$ cat config.mk
export PLATFORM = ihp-sg13g2
export DESIGN_NAME = serial_pe_feeder_flat
export DESIGN_NICKNAME = d
export VERILOG_FILES = /design/src/rtl/serial_pe_feeder_if.sv /design/src/rtl/serial_pe_feeder.sv /design/src/flat_wrapper.sv
export SDC_FILE = /design/constraint.sdc
export NUM_CORES = 1
export LEC_CHECK = 0
export ABC_AREA = 0
export BUFFER_PORTS_ARGS = -buffer_cell sg13g2_buf_1
export CORE_MARGIN = 20
export CORE_UTILIZATION = 47
export CTS_CLUSTER_SIZE = 7
export DETAILED_ROUTE_END_ITERATION = 6
export PLACE_DENSITY_LB_ADDON = 0.3
export SKIP_CTS_REPAIR_TIMING = 1
export SYNTH_ARGS = -nofsm -noshare
export SYNTH_HDL_FRONTEND = slang
export SYNTH_SLANG_ARGS = --single-unit
$ cat constraint.sdc
create_clock -name clk -period 4.1 [get_ports clk]
set_input_delay 0.615 -clock clk [delete_from_list [all_inputs] [get_ports clk]]
set_output_delay 0.615 -clock clk [all_outputs]
set_load 0.01 [all_outputs]
$ cat src/rtl/serial_pe_feeder_if.sv
// Buffer-read and PE-operand bundle between serial_pe_feeder (master) and the
// neuron/weight SRAMs plus serial_pe (slave).
interface serial_pe_feeder_if #(
  parameter int unsigned ADDR_W = 16
) ();
  logic              n_rd_en;
  logic [ADDR_W-1:0] n_addr;
  logic [15:0]       n_rdata;
  logic              w_rd_en;
  logic [ADDR_W-1:0] w_addr;
  logic [15:0]       w_rdata;
  logic [15:0]       pe_neuron;
  logic [15:0]       pe_weight;
  logic [1:0]        pe_ctl;
  logic              pe_vld;

  modport master (
    output n_rd_en, n_addr, w_rd_en, w_addr, pe_neuron, pe_weight, pe_ctl, pe_vld,
    input  n_rdata, w_rdata
  );

  modport slave (
    input  n_rd_en, n_addr, w_rd_en, w_addr, pe_neuron, pe_weight, pe_ctl, pe_vld,
    output n_rdata, w_rdata
  );
endinterface

$ cat src/rtl/serial_pe_feeder.sv
// Operand sequencer for serial_pe: streams num_vec dot products of vec_len pairs.
// Optional hold-stall counter enabled by SERIAL_PE_FEEDER_HOLD_CNT_EN.
module serial_pe_feeder #(
  parameter int unsigned ADDR_W = 16,
  parameter int unsigned LEN_W  = 8
) (
  input  logic                clk,
  input  logic                rst_n,
  input  logic                start,
  input  logic [LEN_W-1:0]    vec_len,
  input  logic [LEN_W-1:0]    num_vec,
  input  logic [ADDR_W-1:0]   neuron_base,
  input  logic [ADDR_W-1:0]   weight_base,
  input  logic                hold,
  serial_pe_feeder_if.master  bus,
  output logic                busy,
  output logic                done,
  output logic [31:0]         hold_cycles
);

  localparam logic [1:0] StIdle  = 2'd0;
  localparam logic [1:0] StRun   = 2'd1;
  localparam logic [1:0] StDrain = 2'd2;
  localparam logic [1:0] StDone  = 2'd3;

  logic [1:0]        state_q, state_d;
  logic [LEN_W-1:0]  vec_len_q, vec_len_d;
  logic [LEN_W-1:0]  num_vec_q, num_vec_d;
  logic [ADDR_W-1:0] neuron_base_q, neuron_base_d;
  logic [ADDR_W-1:0] weight_base_q, weight_base_d;
  logic [LEN_W-1:0]  i_q, i_d;
  logic [LEN_W-1:0]  j_q, j_d;
  logic [ADDR_W-1:0] wptr_q, wptr_d;
  logic              pe_vld_q, pe_vld_d;
  logic [1:0]        pe_ctl_q, pe_ctl_d;

  logic accept;
  logic issue;
  logic i_last;
  logic j_last;

  assign accept = (state_q == StIdle) && start;
  assign issue  = (state_q == StRun) && !hold;
  assign i_last = (i_q == vec_len_q - LEN_W'(1));
  assign j_last = (j_q == num_vec_q - LEN_W'(1));

  always_comb begin
    state_d       = state_q;
    vec_len_d     = vec_len_q;
    num_vec_d     = num_vec_q;
    neuron_base_d = neuron_base_q;
    weight_base_d = weight_base_q;
    i_d           = i_q;
    j_d           = j_q;
    wptr_d        = wptr_q;
    case (state_q)
      StIdle: begin
        if (start) begin
          vec_len_d     = vec_len;
          num_vec_d     = num_vec;
          neuron_base_d = neuron_base;
          weight_base_d = weight_base;
          i_d           = '0;
          j_d           = '0;
          wptr_d        = '0;
          state_d       = ((vec_len == '0) || (num_vec == '0)) ? StDone : StRun;
        end
      end
      StRun: begin
        if (!hold) begin
          wptr_d = wptr_q + ADDR_W'(1);
          if (i_last) begin
            i_d = '0;
            j_d = j_q + LEN_W'(1);
            if (j_last) state_d = StDrain;
          end else begin
            i_d = i_q + LEN_W'(1);
          end
        end
      end
      StDrain: state_d = StDone;
      StDone:  state_d = StIdle;
      default: state_d = StIdle;
    endcase
  end

  // ctl is zeroed on idle beats so the PE never sees a stray first/last flag.
  always_comb begin
    pe_vld_d = issue;
    pe_ctl_d = issue ? {i_last, (i_q == '0)} : 2'b00;
  end

  always_ff @(posedge clk or negedge rst_n) begin
    if (!rst_n) begin
      state_q       <= StIdle;
      vec_len_q     <= '0;
      num_vec_q     <= '0;
      neuron_base_q <= '0;
      weight_base_q <= '0;
      i_q           <= '0;
      j_q           <= '0;
      wptr_q        <= '0;
      pe_vld_q      <= 1'b0;
      pe_ctl_q      <= 2'b00;
    end else begin
      state_q       <= state_d;
      vec_len_q     <= vec_len_d;
      num_vec_q     <= num_vec_d;
      neuron_base_q <= neuron_base_d;
      weight_base_q <= weight_base_d;
      i_q           <= i_d;
      j_q           <= j_d;
      wptr_q        <= wptr_d;
      pe_vld_q      <= pe_vld_d;
      pe_ctl_q      <= pe_ctl_d;
    end
  end

  assign bus.n_rd_en   = issue;
  assign bus.w_rd_en   = issue;
  assign bus.n_addr    = issue ? (neuron_base_q + ADDR_W'(i_q)) : '0;
  assign bus.w_addr    = issue ? (weight_base_q + wptr_q) : '0;
  assign bus.pe_neuron = bus.n_rdata;
  assign bus.pe_weight = bus.w_rdata;
  assign bus.pe_vld    = pe_vld_q;
  assign bus.pe_ctl    = pe_ctl_q;

  assign busy = (state_q != StIdle);
  assign done = (state_q == StDone);

`ifdef SERIAL_PE_FEEDER_HOLD_CNT_EN
  logic [31:0] hold_cnt_q, hold_cnt_d;

  always_comb begin
    hold_cnt_d = hold_cnt_q;
    if (accept) begin
      hold_cnt_d = '0;
    end else if ((state_q == StRun) && hold && (hold_cnt_q != 32'hFFFF_FFFF)) begin
      hold_cnt_d = hold_cnt_q + 32'd1;
    end
  end

  always_ff @(posedge clk or negedge rst_n) begin
    if (!rst_n) hold_cnt_q <= '0;
    else        hold_cnt_q <= hold_cnt_d;
  end

  assign hold_cycles = hold_cnt_q;
`else
  assign hold_cycles = 32'd0;
`endif

endmodule

$ cat src/flat_wrapper.sv
// flat-port wrapper written by rule: the top's interface ports become plain ports
module serial_pe_feeder_flat 
#(
  parameter int unsigned ADDR_W = 16,
  parameter int unsigned LEN_W  = 8
)
  (clk, rst_n, start, vec_len, num_vec, neuron_base, weight_base, hold, busy, done, hold_cycles, bus_n_rd_en, bus_n_addr, bus_w_rd_en, bus_w_addr, bus_pe_neuron, bus_pe_weight, bus_pe_ctl, bus_pe_vld, bus_n_rdata, bus_w_rdata);
  serial_pe_feeder_if #(.ADDR_W(ADDR_W)) bus_i ();
  input  logic clk;
  input  logic rst_n;
  input  logic start;
  input  logic [LEN_W-1:0] vec_len;
  input  logic [LEN_W-1:0] num_vec;
  input  logic [ADDR_W-1:0] neuron_base;
  input  logic [ADDR_W-1:0] weight_base;
  input  logic hold;
  output logic busy;
  output logic done;
  output logic [31:0] hold_cycles;
  output wire logic [$bits(bus_i.n_rd_en)-1:0] bus_n_rd_en;
  output wire logic [$bits(bus_i.n_addr)-1:0] bus_n_addr;
  output wire logic [$bits(bus_i.w_rd_en)-1:0] bus_w_rd_en;
  output wire logic [$bits(bus_i.w_addr)-1:0] bus_w_addr;
  output wire logic [$bits(bus_i.pe_neuron)-1:0] bus_pe_neuron;
  output wire logic [$bits(bus_i.pe_weight)-1:0] bus_pe_weight;
  output wire logic [$bits(bus_i.pe_ctl)-1:0] bus_pe_ctl;
  output wire logic [$bits(bus_i.pe_vld)-1:0] bus_pe_vld;
  input wire logic [$bits(bus_i.n_rdata)-1:0] bus_n_rdata;
  input wire logic [$bits(bus_i.w_rdata)-1:0] bus_w_rdata;
  assign bus_n_rd_en = bus_i.n_rd_en;
  assign bus_n_addr = bus_i.n_addr;
  assign bus_w_rd_en = bus_i.w_rd_en;
  assign bus_w_addr = bus_i.w_addr;
  assign bus_pe_neuron = bus_i.pe_neuron;
  assign bus_pe_weight = bus_i.pe_weight;
  assign bus_pe_ctl = bus_i.pe_ctl;
  assign bus_pe_vld = bus_i.pe_vld;
  assign bus_i.n_rdata = bus_n_rdata;
  assign bus_i.w_rdata = bus_w_rdata;
  serial_pe_feeder #(.ADDR_W(ADDR_W), .LEN_W(LEN_W)) u_core (.clk(clk), .rst_n(rst_n), .start(start), .vec_len(vec_len), .num_vec(num_vec), .neuron_base(neuron_base), .weight_base(weight_base), .hold(hold), .bus(bus_i), .busy(busy), .done(done), .hold_cycles(hold_cycles));
endmodule
==> results of run 1 <==
cells in the mapped netlist, types with 2 or more instances:
library cell | instances | area (µm²)
buf_1 | 103 | 747.5
nor2_1 | 88 | 638.7
dfrbpq_1 | 85 | 4164
o21ai_1 | 67 | 607.8
nand2_1 | 51 | 370.1
xnor2_1 | 46 | 667.7
mux2_1 | 44 | 798.3
xor2_1 | 28 | 406.4
a21oi_1 | 25 | 226.8
inv_1 | 24 | 130.6
and2_1 | 15 | 136.1
nand3_1 | 15 | 136.1
nor3_1 | 15 | 136.1
nor2b_1 | 11 | 99.79
nor4_1 | 10 | 108.9
nand4_1 | 9 | 97.98
a221oi_1 | 7 | 101.6
a22oi_1 | 7 | 75.94
and3_1 | 7 | 88.91
buf_4 | 7 | 101.6
a21o_1 | 6 | 76.20
nand2b_1 | 5 | 45.36
or2_1 | 5 | 45.36
buf_8 | 3 | 70.76
nand3b_1 | 3 | 38.10
buf_2 | 2 | 18.14
or4_1 | 2 | 29.03
final cells by class:
class / instances / area (µm²) / area share
Multi-Input combinational cell: 471 / 4997 / 0.4434
Tie cell: 32 / 232.2 / 0.02061
Inverter: 25 / 137.9 / 0.01224
Clock inverter: 11 / 59.88 / 0.005313
Timing Repair Buffer: 128 / 929.0 / 0.08243
Sequential cell: 85 / 4164 / 0.3695
Clock buffer: 17 / 749.3 / 0.06650
path summary, 6_finish.rpt:
path,start,endpoint,cells past startpoint
min reg2reg,u_core.j_q[5]$_DFFE_PN0P_,u_core.j_q[5]$_DFFE_PN0P_,2
min in group asynchronous,rst_n,u_core.vec_len_q[3]$_DFFE_PN0P_,1
max reg2reg,u_core.vec_len_q[1]$_DFFE_PN0P_,u_core.j_q[4]$_DFFE_PN0P_,11
min,u_core.j_q[5]$_DFFE_PN0P_,u_core.j_q[5]$_DFFE_PN0P_,2
max,u_core.wptr_q[0]$_DFFE_PN0P_,bus_w_addr[15],12
max in group asynchronous,rst_n,u_core.wptr_q[3]$_DFFE_PN0P_,5
metal layers:
layer / track usage / part of all wire
Metal2: 0.1823 / 0.53
Metal3: 0.1179 / 0.45
Metal4: 0.002263 / 0.021
Metal5: 0 / 0
power groups by stage:
stage	combinational, mW	clock [mW]	sequential (mW)
after floorplan	0.897	0	1.65
after global placement	0.981	0	1.73
after detailed placement	1.01	0	1.75
after CTS	1.02	0.880	1.74
after global routing	1.12	0.911	1.77
final	1.01	0.862	1.74
worst register-to-register path, stage delays in order (launching register included):
cell and delay, ps:
dfrbpq_1 210, or3_1 220, nor3_1 240, nand2b_1 130, o21ai_1 70, a22oi_1 90, nor3_1 300, and2_1 200
buf_1 150, nor2b_1 130, o21ai_1 70, o21ai_1 50
metrics by stage:
| step | cell area (µm²) | utilization |
|---|---|---|
| 2_1_floorplan | 10510 | - |
| 3_3_place_gp | 10460 | 0.4942 |
| 3_5_place_dp | 10460 | 0.4942 |
| 4_1_cts | 11270 | 0.5324 |
| 5_1_grt | 11270 | 0.5324 |
| 6_report | 11270 | 0.5324 |
logic make-up (layout without fill, tap and decap cells):
| group | count (synthesis) | after routing |
|---|---|---|
| muxes | 44 | 44 |
| DFF | 85 | 85 |
| AOI/OAI and AO/OA | 112 | 112 |
| buffers and inverters | 141 | 181 |
| other | 1 | 32 |
| xor gates and xnor gates | 74 | 74 |
| and+or+nand+nor | 241 | 241 |
flip-flops by register name, indices dropped and copies added, names as in the netlist:
signal / flops
u_core.bus.pe_ctl: 2
u_core.num_vec_q: 8
u_core.state_q: 2
u_core.vec_len_q: 8
u_core.j_q: 8
u_core.neuron_base_q: 16
u_core.wptr_q: 16
u_core.bus.pe_vld: 1
u_core.weight_base_q: 16
u_core.i_q: 8
==> run summary, run 1 <==
Final setup fails: 0
Core Region: 0.02117 mm²
Register area share after synthesis: 0.4047
R2r setup slk: 2110 ps
Sequential share of power: 0.481
Die Ht: 188.0 µm
Nets: 844
Type of the worst min-delay path: reg -> reg
Fin Setup TNS: 0 ps
Fin crit share: 0.7530
Cells after Synth: 698
Setup Skew: 18.35 ps
Largest net degree at the start of global routing: 17
Vias in the first global route: 4607
N_taps: 0
FP Rows: 38
DIE AREA: 0.03533 mm²
Largest delay contributor family on the critical path: compound AO/OA/AOI/OAI gates
Die width: 188.0 µm
Combinational share of power: 0.280
Drt drc: 0
GP Congestion: 0.5621
CP Launch Type: register
CTS Buf Count: 17
First-pass GRT wire length: 30.23 mm
DR WL/cell: 25.25 µm
Layout cell share with drive strength beyond 1: 0.02731
Final Hold Fails: 0
Max-fanout violation count: 1
Pwr/cell area: 320.5 mW/mm²
Placed cell count: 741
Yosys warnings: 1
Number of detailed-route iterations in the first pass: 4
WL Metal4: 412 µm
Combinational family with the most area after synthesis: simple AND/OR/NAND/NOR gates
Most used DFF post-synth: dfrbpq_1
CP cell instances: buf_1 -> and2_2 -> a221oi_1 -> o21ai_1 -> a221oi_1 -> a22oi_1 -> nor3_2 -> a221oi_1 -> o21ai_1 -> nand4_1 -> mux2_1 -> buf_1
Clk network pwr share: 0.239
IO Pins: 187
Post-Layout Cell Count: 769
Relative slew slack: 0.8311
Power Total: 3.611 mW
Synth Register Bits: 85
Vias: 4587
CTS Buffer Depth: 2
Most frequent cells in the layout: 128 x buf_1, 88 x nor2_1, 85 x dfrbpq_1, 67 x o21ai_1, 51 x nand2_1
CP arrival: 2470 ps
Simple-Gate Fraction of Synth Area: 0.1979
Initial DRC count: 195
PortBufs: 90
Psw: 1.008 mW
Crit path max fanout: 6
H-tree depth: 4
Req. time, crit path: 3480 ps
Hold WS: 318.4 ps
Worst-Skew Late Latency: 310 ps
P_int: 2.603 mW
Fill cell count: 1225
Post-synthesis cell type count: 35
Starting Density: 0.4861
RSZ-0062 raised after global routing: no
Crit path buf inv count: 2
Worst VDD drop: 0.003590 V
Crit-path max cell delay: 290 ps
Switching share of power: 0.2791
Fmax: 323.9 MHz
Sink Count: 85
Post-DP HPWL: 15.63 mm
Via density: 5.965
Post-synthesis xor/xnor area fraction: 0.1044
Mux contribution to synthesized area: 0.07759
Metal3 wire len: 8.692 mm
Gr usage total: 0.07373
Critical-path top delay cell: a221oi_1
Tmin final: 3087 ps
Mapped cell area: 0.01029 mm²
Worst setup EP type: output pin
N_diodes: 0
Least-Margin Pin Slew: 423.6 ps
Violated checks: max-fanout violations
Avg Inst Size Synth: 14.74 µm²
Congestion Overflow GR: 0
Antenna violations before repair: 0
Wire length on Metal2: 10.31 mm
P&R area growth vs syn: 9.522%
Post-Route WL: 19.42 mm
Final-report max-slew violation count: 0
CTS tree: built
Area fraction in compound gates after synthesis: 0.1058
Worst setup margin: 1013 ps
Clk pin slew, worst setup/hold paths: 30 ps
Most common cell after layout, fill and taps aside: buf_1
Outcome: finished, violations left
Crit Path Class: reg -> out
Max_cap viols: 0
Cell mode on critical path: a221oi_1
Post-route ant nets: 0
Root buf cell: buf_8
Setup Slack @ Placement: 1373 ps
LEAKAGE: 672.3 nW
Power figures use the tool's default switching activity.
==> inputs of run 2 (changes only) <==
clock period = 2.87 ns   (was 4.1 ns; I/O delays follow)
==> run summary, run 2 (synthesis results as in run 1) <==
Final-report max-slew violation count: 0
Pwr/cell area: 456.4 mW/mm²
Reg2reg path depth: 11
First-pass GRT wire length: 30.95 mm
Least-Margin Pin Slew: 388.3 ps
Type of the worst min-delay path: in -> reg
Fmax: 361.9 MHz
Initial DRC count: 214
Congestion Overflow GR: 0
Clk pin slew, worst setup/hold paths: 30 ps
Worst-Skew Late Latency: 290 ps
Relative slew slack: 0.8452
R2r setup slk: 890 ps
FP Rows: 38
Max_cap viols: 0
Outcome: finished, violations left
Most common cell after layout, fill and taps aside: buf_1
CP arrival: 2330 ps
Final Hold Fails: 0
Violated checks: max-fanout violations
Post-route ant nets: 0
DR WL/cell: 25.69 µm
RSZ-0062 raised after global routing: yes
CP Launch Type: register
Via density: 5.960
H-tree depth: 4
Gr usage total: 0.07488
WL Metal4: 556 µm
Nets: 847
Most frequent cells in the layout: 129 x buf_1, 88 x nor2_1, 85 x dfrbpq_1, 67 x o21ai_1, 51 x nand2_1
Worst VDD drop: 0.004496 V
GP Congestion: 0.5661
LEAKAGE: 674.7 nW
Drt drc: 0
Crit Path Class: reg -> out
Biggest regs: u_core.neuron_base_q x16, u_core.weight_base_q x16, u_core.wptr_q x16
Starting Density: 0.4861
Cell count of the worst hold path: 3
P&R area growth vs syn: 9.928%
Largest net degree at the start of global routing: 17
Critical R2R Capture: u_core.j_q[4]$_DFFE_PN0P_
Core Region: 0.02117 mm²
Root buf cell: buf_8
Crit Reg-Reg Startpoint: u_core.vec_len_q[0]$_DFFE_PN0P_
Post-DP HPWL: 15.76 mm
N_diodes: 0
Vias in the first global route: 4701
Fin crit share: 0.9627
Number of detailed-route iterations in the first pass: 4
CTS Buffer Depth: 2
WHS Endpoint: u_core.weight_base_q[3]$_DFFE_PN0P_
N_taps: 0
Final setup fails: 0
Crit path max fanout: 8
Setup Skew: 6.432 ps
DIE AREA: 0.03533 mm²
Metal3 wire len: 8.768 mm
Antenna violations before repair: 0
Fill cell count: 1204
Final core occ: 0.5344
Power Total: 5.163 mW
IO Pins: 187
Wire length on Metal2: 10.51 mm
Sink Count: 85
Layout cell share with drive strength beyond 1: 0.03109
Vias: 4601
Die Ht: 188.0 µm
CTS tree: built
PortBufs: 90
Hold path start: weight_base[3]
Tmin final: 2763 ps
Req. time, crit path: 2440 ps
Post-Route WL: 19.83 mm
Die width: 188.0 µm
Worst setup EP type: output pin
CTS Buf Count: 17
Max-fanout violation count: 1
-- run 2: cell type report --
cell class | count | area (µm²) | area share
multi-input combinational | 471 | 5008 | 0.4427
clock inverter | 11 | 59.88 | 0.005294
tie | 32 | 232.2 | 0.02053
clock buffer | 17 | 749.3 | 0.06625
sequential | 85 | 4164 | 0.3681
timing repair buffer | 131 | 959.8 | 0.08486
inverter | 25 | 137.9 | 0.01219
-- run 2: worst max path at each step --
stage / from / endpoint / slack (ps) / depth (start not counted)
6_report: u_core.wptr_q[1]$_DFFE_PN0P_ / bus_w_addr[15] / 110 / 12
5_1_grt: u_core.wptr_q[1]$_DFFE_PN0P_ / bus_w_addr[15] / -60 / 12
4_1_cts: u_core.wptr_q[0]$_DFFE_PN0P_ / bus_w_addr[15] / -40 / 12
3_5_place_dp: u_core.wptr_q[0]$_DFFE_PN0P_ / bus_w_addr[15] / 300 / 12
3_3_place_gp: u_core.wptr_q[1]$_DFFE_PN0P_ / bus_w_addr[15] / 430 / 11
2_1_floorplan: u_core.wptr_q[1]$_DFFE_PN0P_ / bus_w_addr[15] / 690 / 12
-- run 2: critical path, cell delays in order (launching register included) --
cell,delay [ps]
dfrbpq_1,240
or2_1,150
a221oi_1,240
o21ai_1,120
a221oi_1,170
buf_2,140
a22oi_1,80
nor3_2,190
a221oi_1,170
o21ai_1,140
nand4_1,140
mux2_1,170
buf_1,100
-- run 2: per-stage QoR --
stage               setup WS [ps]  setup TNS, ps  area (µm²)  hold WS [ps]  cells
floorplan                   688.0              0       10510         280.8    729
global placement            432.9              0       10460         297.4    741
detailed placement          302.7              0       10460         303.8    741
CTS                        -38.50         -38.50       11270         269.9    769
global route               -58.13         -58.13       11310         277.8    772
finish                      107.1              0       11310         293.0    772
-- run 2: where the power goes --
| part | total (mW) | switching (mW) | internal, mW |
|---|---|---|---|
| clock | 1.23 | 0.380 | 0.844 |
| combinational | 1.45 | 0.748 | 0.703 |
| sequential | 2.49 | 0.315 | 2.17 |
| total | 5.16 | 1.44 | 3.72 |
-- run 2: routing by layer --
layer	GRT usage	share of wire	vias to the layer above
Metal5	0	0	-
Metal4	0.002263	0.028	0
Metal3	0.1168	0.44	124
Metal2	0.1889	0.53	2048
Metal1	-	-	2429
==> inputs of run 3 (changes only) <==
CORE_UTILIZATION = 50   (was 47)
CTS_BUF_LIST = sg13g2_buf_4 sg13g2_buf_8 sg13g2_buf_16   (was not set)
==> run summary, run 3 (synthesis results as in run 1) <==
Root buf cell: buf_8
Violated checks: max-fanout violations
Congestion Overflow GR: 0
FP Rows: 37
Initial DRC count: 287
Clk pin slew, worst setup/hold paths: 30 ps
Setup Slack @ Placement: 357.6 ps
Biggest regs: u_core.neuron_base_q x16, u_core.weight_base_q x16, u_core.wptr_q x16
Relative slew slack: 0.8210
CTS tree: built
Vias: 4622
Most common cell after layout, fill and taps aside: buf_1
First-pass GRT wire length: 30.76 mm
Max-fanout violation count: 1
Fill cell count: 1090
Final setup fails: 0
Outcome: finished, violations left
Post-Route WL: 19.56 mm
Gr usage total: 0.07857
Fin crit share: 0.9570
Register area: 0.004166 mm²
Post-Layout Cell Count: 776
Placed cell count: 742
Worst VDD drop: 0.006794 V
Post-DP HPWL: 15.66 mm
Crit Path Class: reg -> out
PortBufs: 90
Crit path max fanout: 6
Final Hold Fails: 0
Worst-Skew Late Latency: 300 ps
Antenna violations before repair: 0
P&R area growth vs syn: 10.30%
Type of the worst min-delay path: in -> reg
Drt drc: 0
Max_cap viols: 0
CP arrival: 2320 ps
Final-report max-slew violation count: 0
IO Pins: 187
CTS Buffer Depth: 2
H-tree depth: 4
Req. time, crit path: 2440 ps
Largest net degree at the start of global routing: 17
Least-Margin Pin Slew: 448.9 ps
GP Congestion: 0.5447
Starting Density: 0.5143
DIE AREA: 0.03366 mm²
Vias in the first global route: 4698
Core Region: 0.02001 mm²
DR WL/cell: 25.20 µm
Die width: 183.5 µm
Layout cell share with drive strength beyond 1: 0.03737
Worst setup EP type: output pin
Pwr/cell area: 455.2 mW/mm²
Setup Skew: 5.505 ps
Sink Count: 85
Metal4 Resource Use GR: 0.002958
N_diodes: 0
Area occupied by multi-input gates: 0.005008 mm²
Die Ht: 183.5 µm
GR Util Metal2: 0.2018
Fmax: 364.1 MHz
LEAKAGE: 605.1 nW
Hold WS: 293.9 ps
CP Launch Type: register
Worst setup margin: 123.5 ps
Metal3 Resource Use GR: 0.1196
CTS Buf Count: 17
N_taps: 0
Tmin final: 2746 ps
Via density: 5.956
Nets: 851
Most frequent cells in the layout: 129 x buf_1, 88 x nor2_1, 84 x dfrbpq_1, 67 x o21ai_1, 51 x nand2_1
Post-route ant nets: 0
Number of detailed-route iterations in the first pass: 5
GR peak layer: Metal2
Power Total: 5.166 mW
==> run 3: cell types whose count changed in the layout (fill, tap and decap cells not counted) <==
| cell | change |
|---|---|
| dfrbpq_2 | +1 |
| dfrbpq_1 | -1 |
| buf_2 | +4 |
==> run 3: through the flow <==
stage,instance area (µm²),TNS (ps),util
after floorplan,10510,0,-
after global placement,10470,0,0.5234
after detailed placement,10470,0,0.5234
after CTS,11280,0,0.5638
after global routing,11350,-91.34,0.5673
final,11350,0,0.5673
==> run 3: path summary, 6_finish.rpt <==
path                                            startpoint                             endpoint  slack, ps  cells after the start
max                           u_core.wptr_q[2]$_DFFE_PN0P_                       bus_w_addr[13]        120                     12
min                                         weight_base[3]  u_core.weight_base_q[3]$_DFFE_PN0P_        290                      3
max reg2reg                u_core.vec_len_q[1]$_DFFE_PN0P_            u_core.j_q[4]$_DFFE_PN0P_        860                     11
min reg2reg                      u_core.j_q[5]$_DFFE_PN0P_            u_core.j_q[5]$_DFFE_PN0P_        320                      2
max in group asynchronous                            rst_n          u_core.bus.pe_vld$_DFF_PN0_       1630                      4
min in group asynchronous                            rst_n  u_core.neuron_base_q[0]$_DFFE_PN0P_        460                      1
==> run 3: per-layer routing <==
layer | vias to the layer above | wire length [µm]
Metal1 | 2426 | -
Metal2 | 2050 | 10500
Metal5 | - | 1
Metal4 | 2 | 679
Metal3 | 144 | 8379
==> run 3: final cells by class <==
class,instances,share of cell area
inverters,25,0.01215
clock buffers,17,0.06603
multi-input cells,471,0.4412
tie cells,32,0.02046
repair buffers,135,0.08777
flip-flops and latches,85,0.3671
clock inverters,11,0.005276
==> run 3: worst max-delay path, stage by stage (launching register included) <==
cell	delay (ps)
dfrbpq_1	250
buf_2	140
nand2_1	70
a221oi_1	230
nor4_2	130
a21o_1	170
a22oi_1	110
nor3_2	90
a221oi_1	310
nor3_1	120
o21ai_1	130
mux2_1	200
buf_1	90
==> run 3: power by group <==
group / switching, mW / total [mW] / internal (mW)
combinational: 0.741 / 1.45 / 0.711
sequential: 0.311 / 2.48 / 2.17
clock: 0.386 / 1.23 / 0.845
total: 1.44 / 5.17 / 3.73
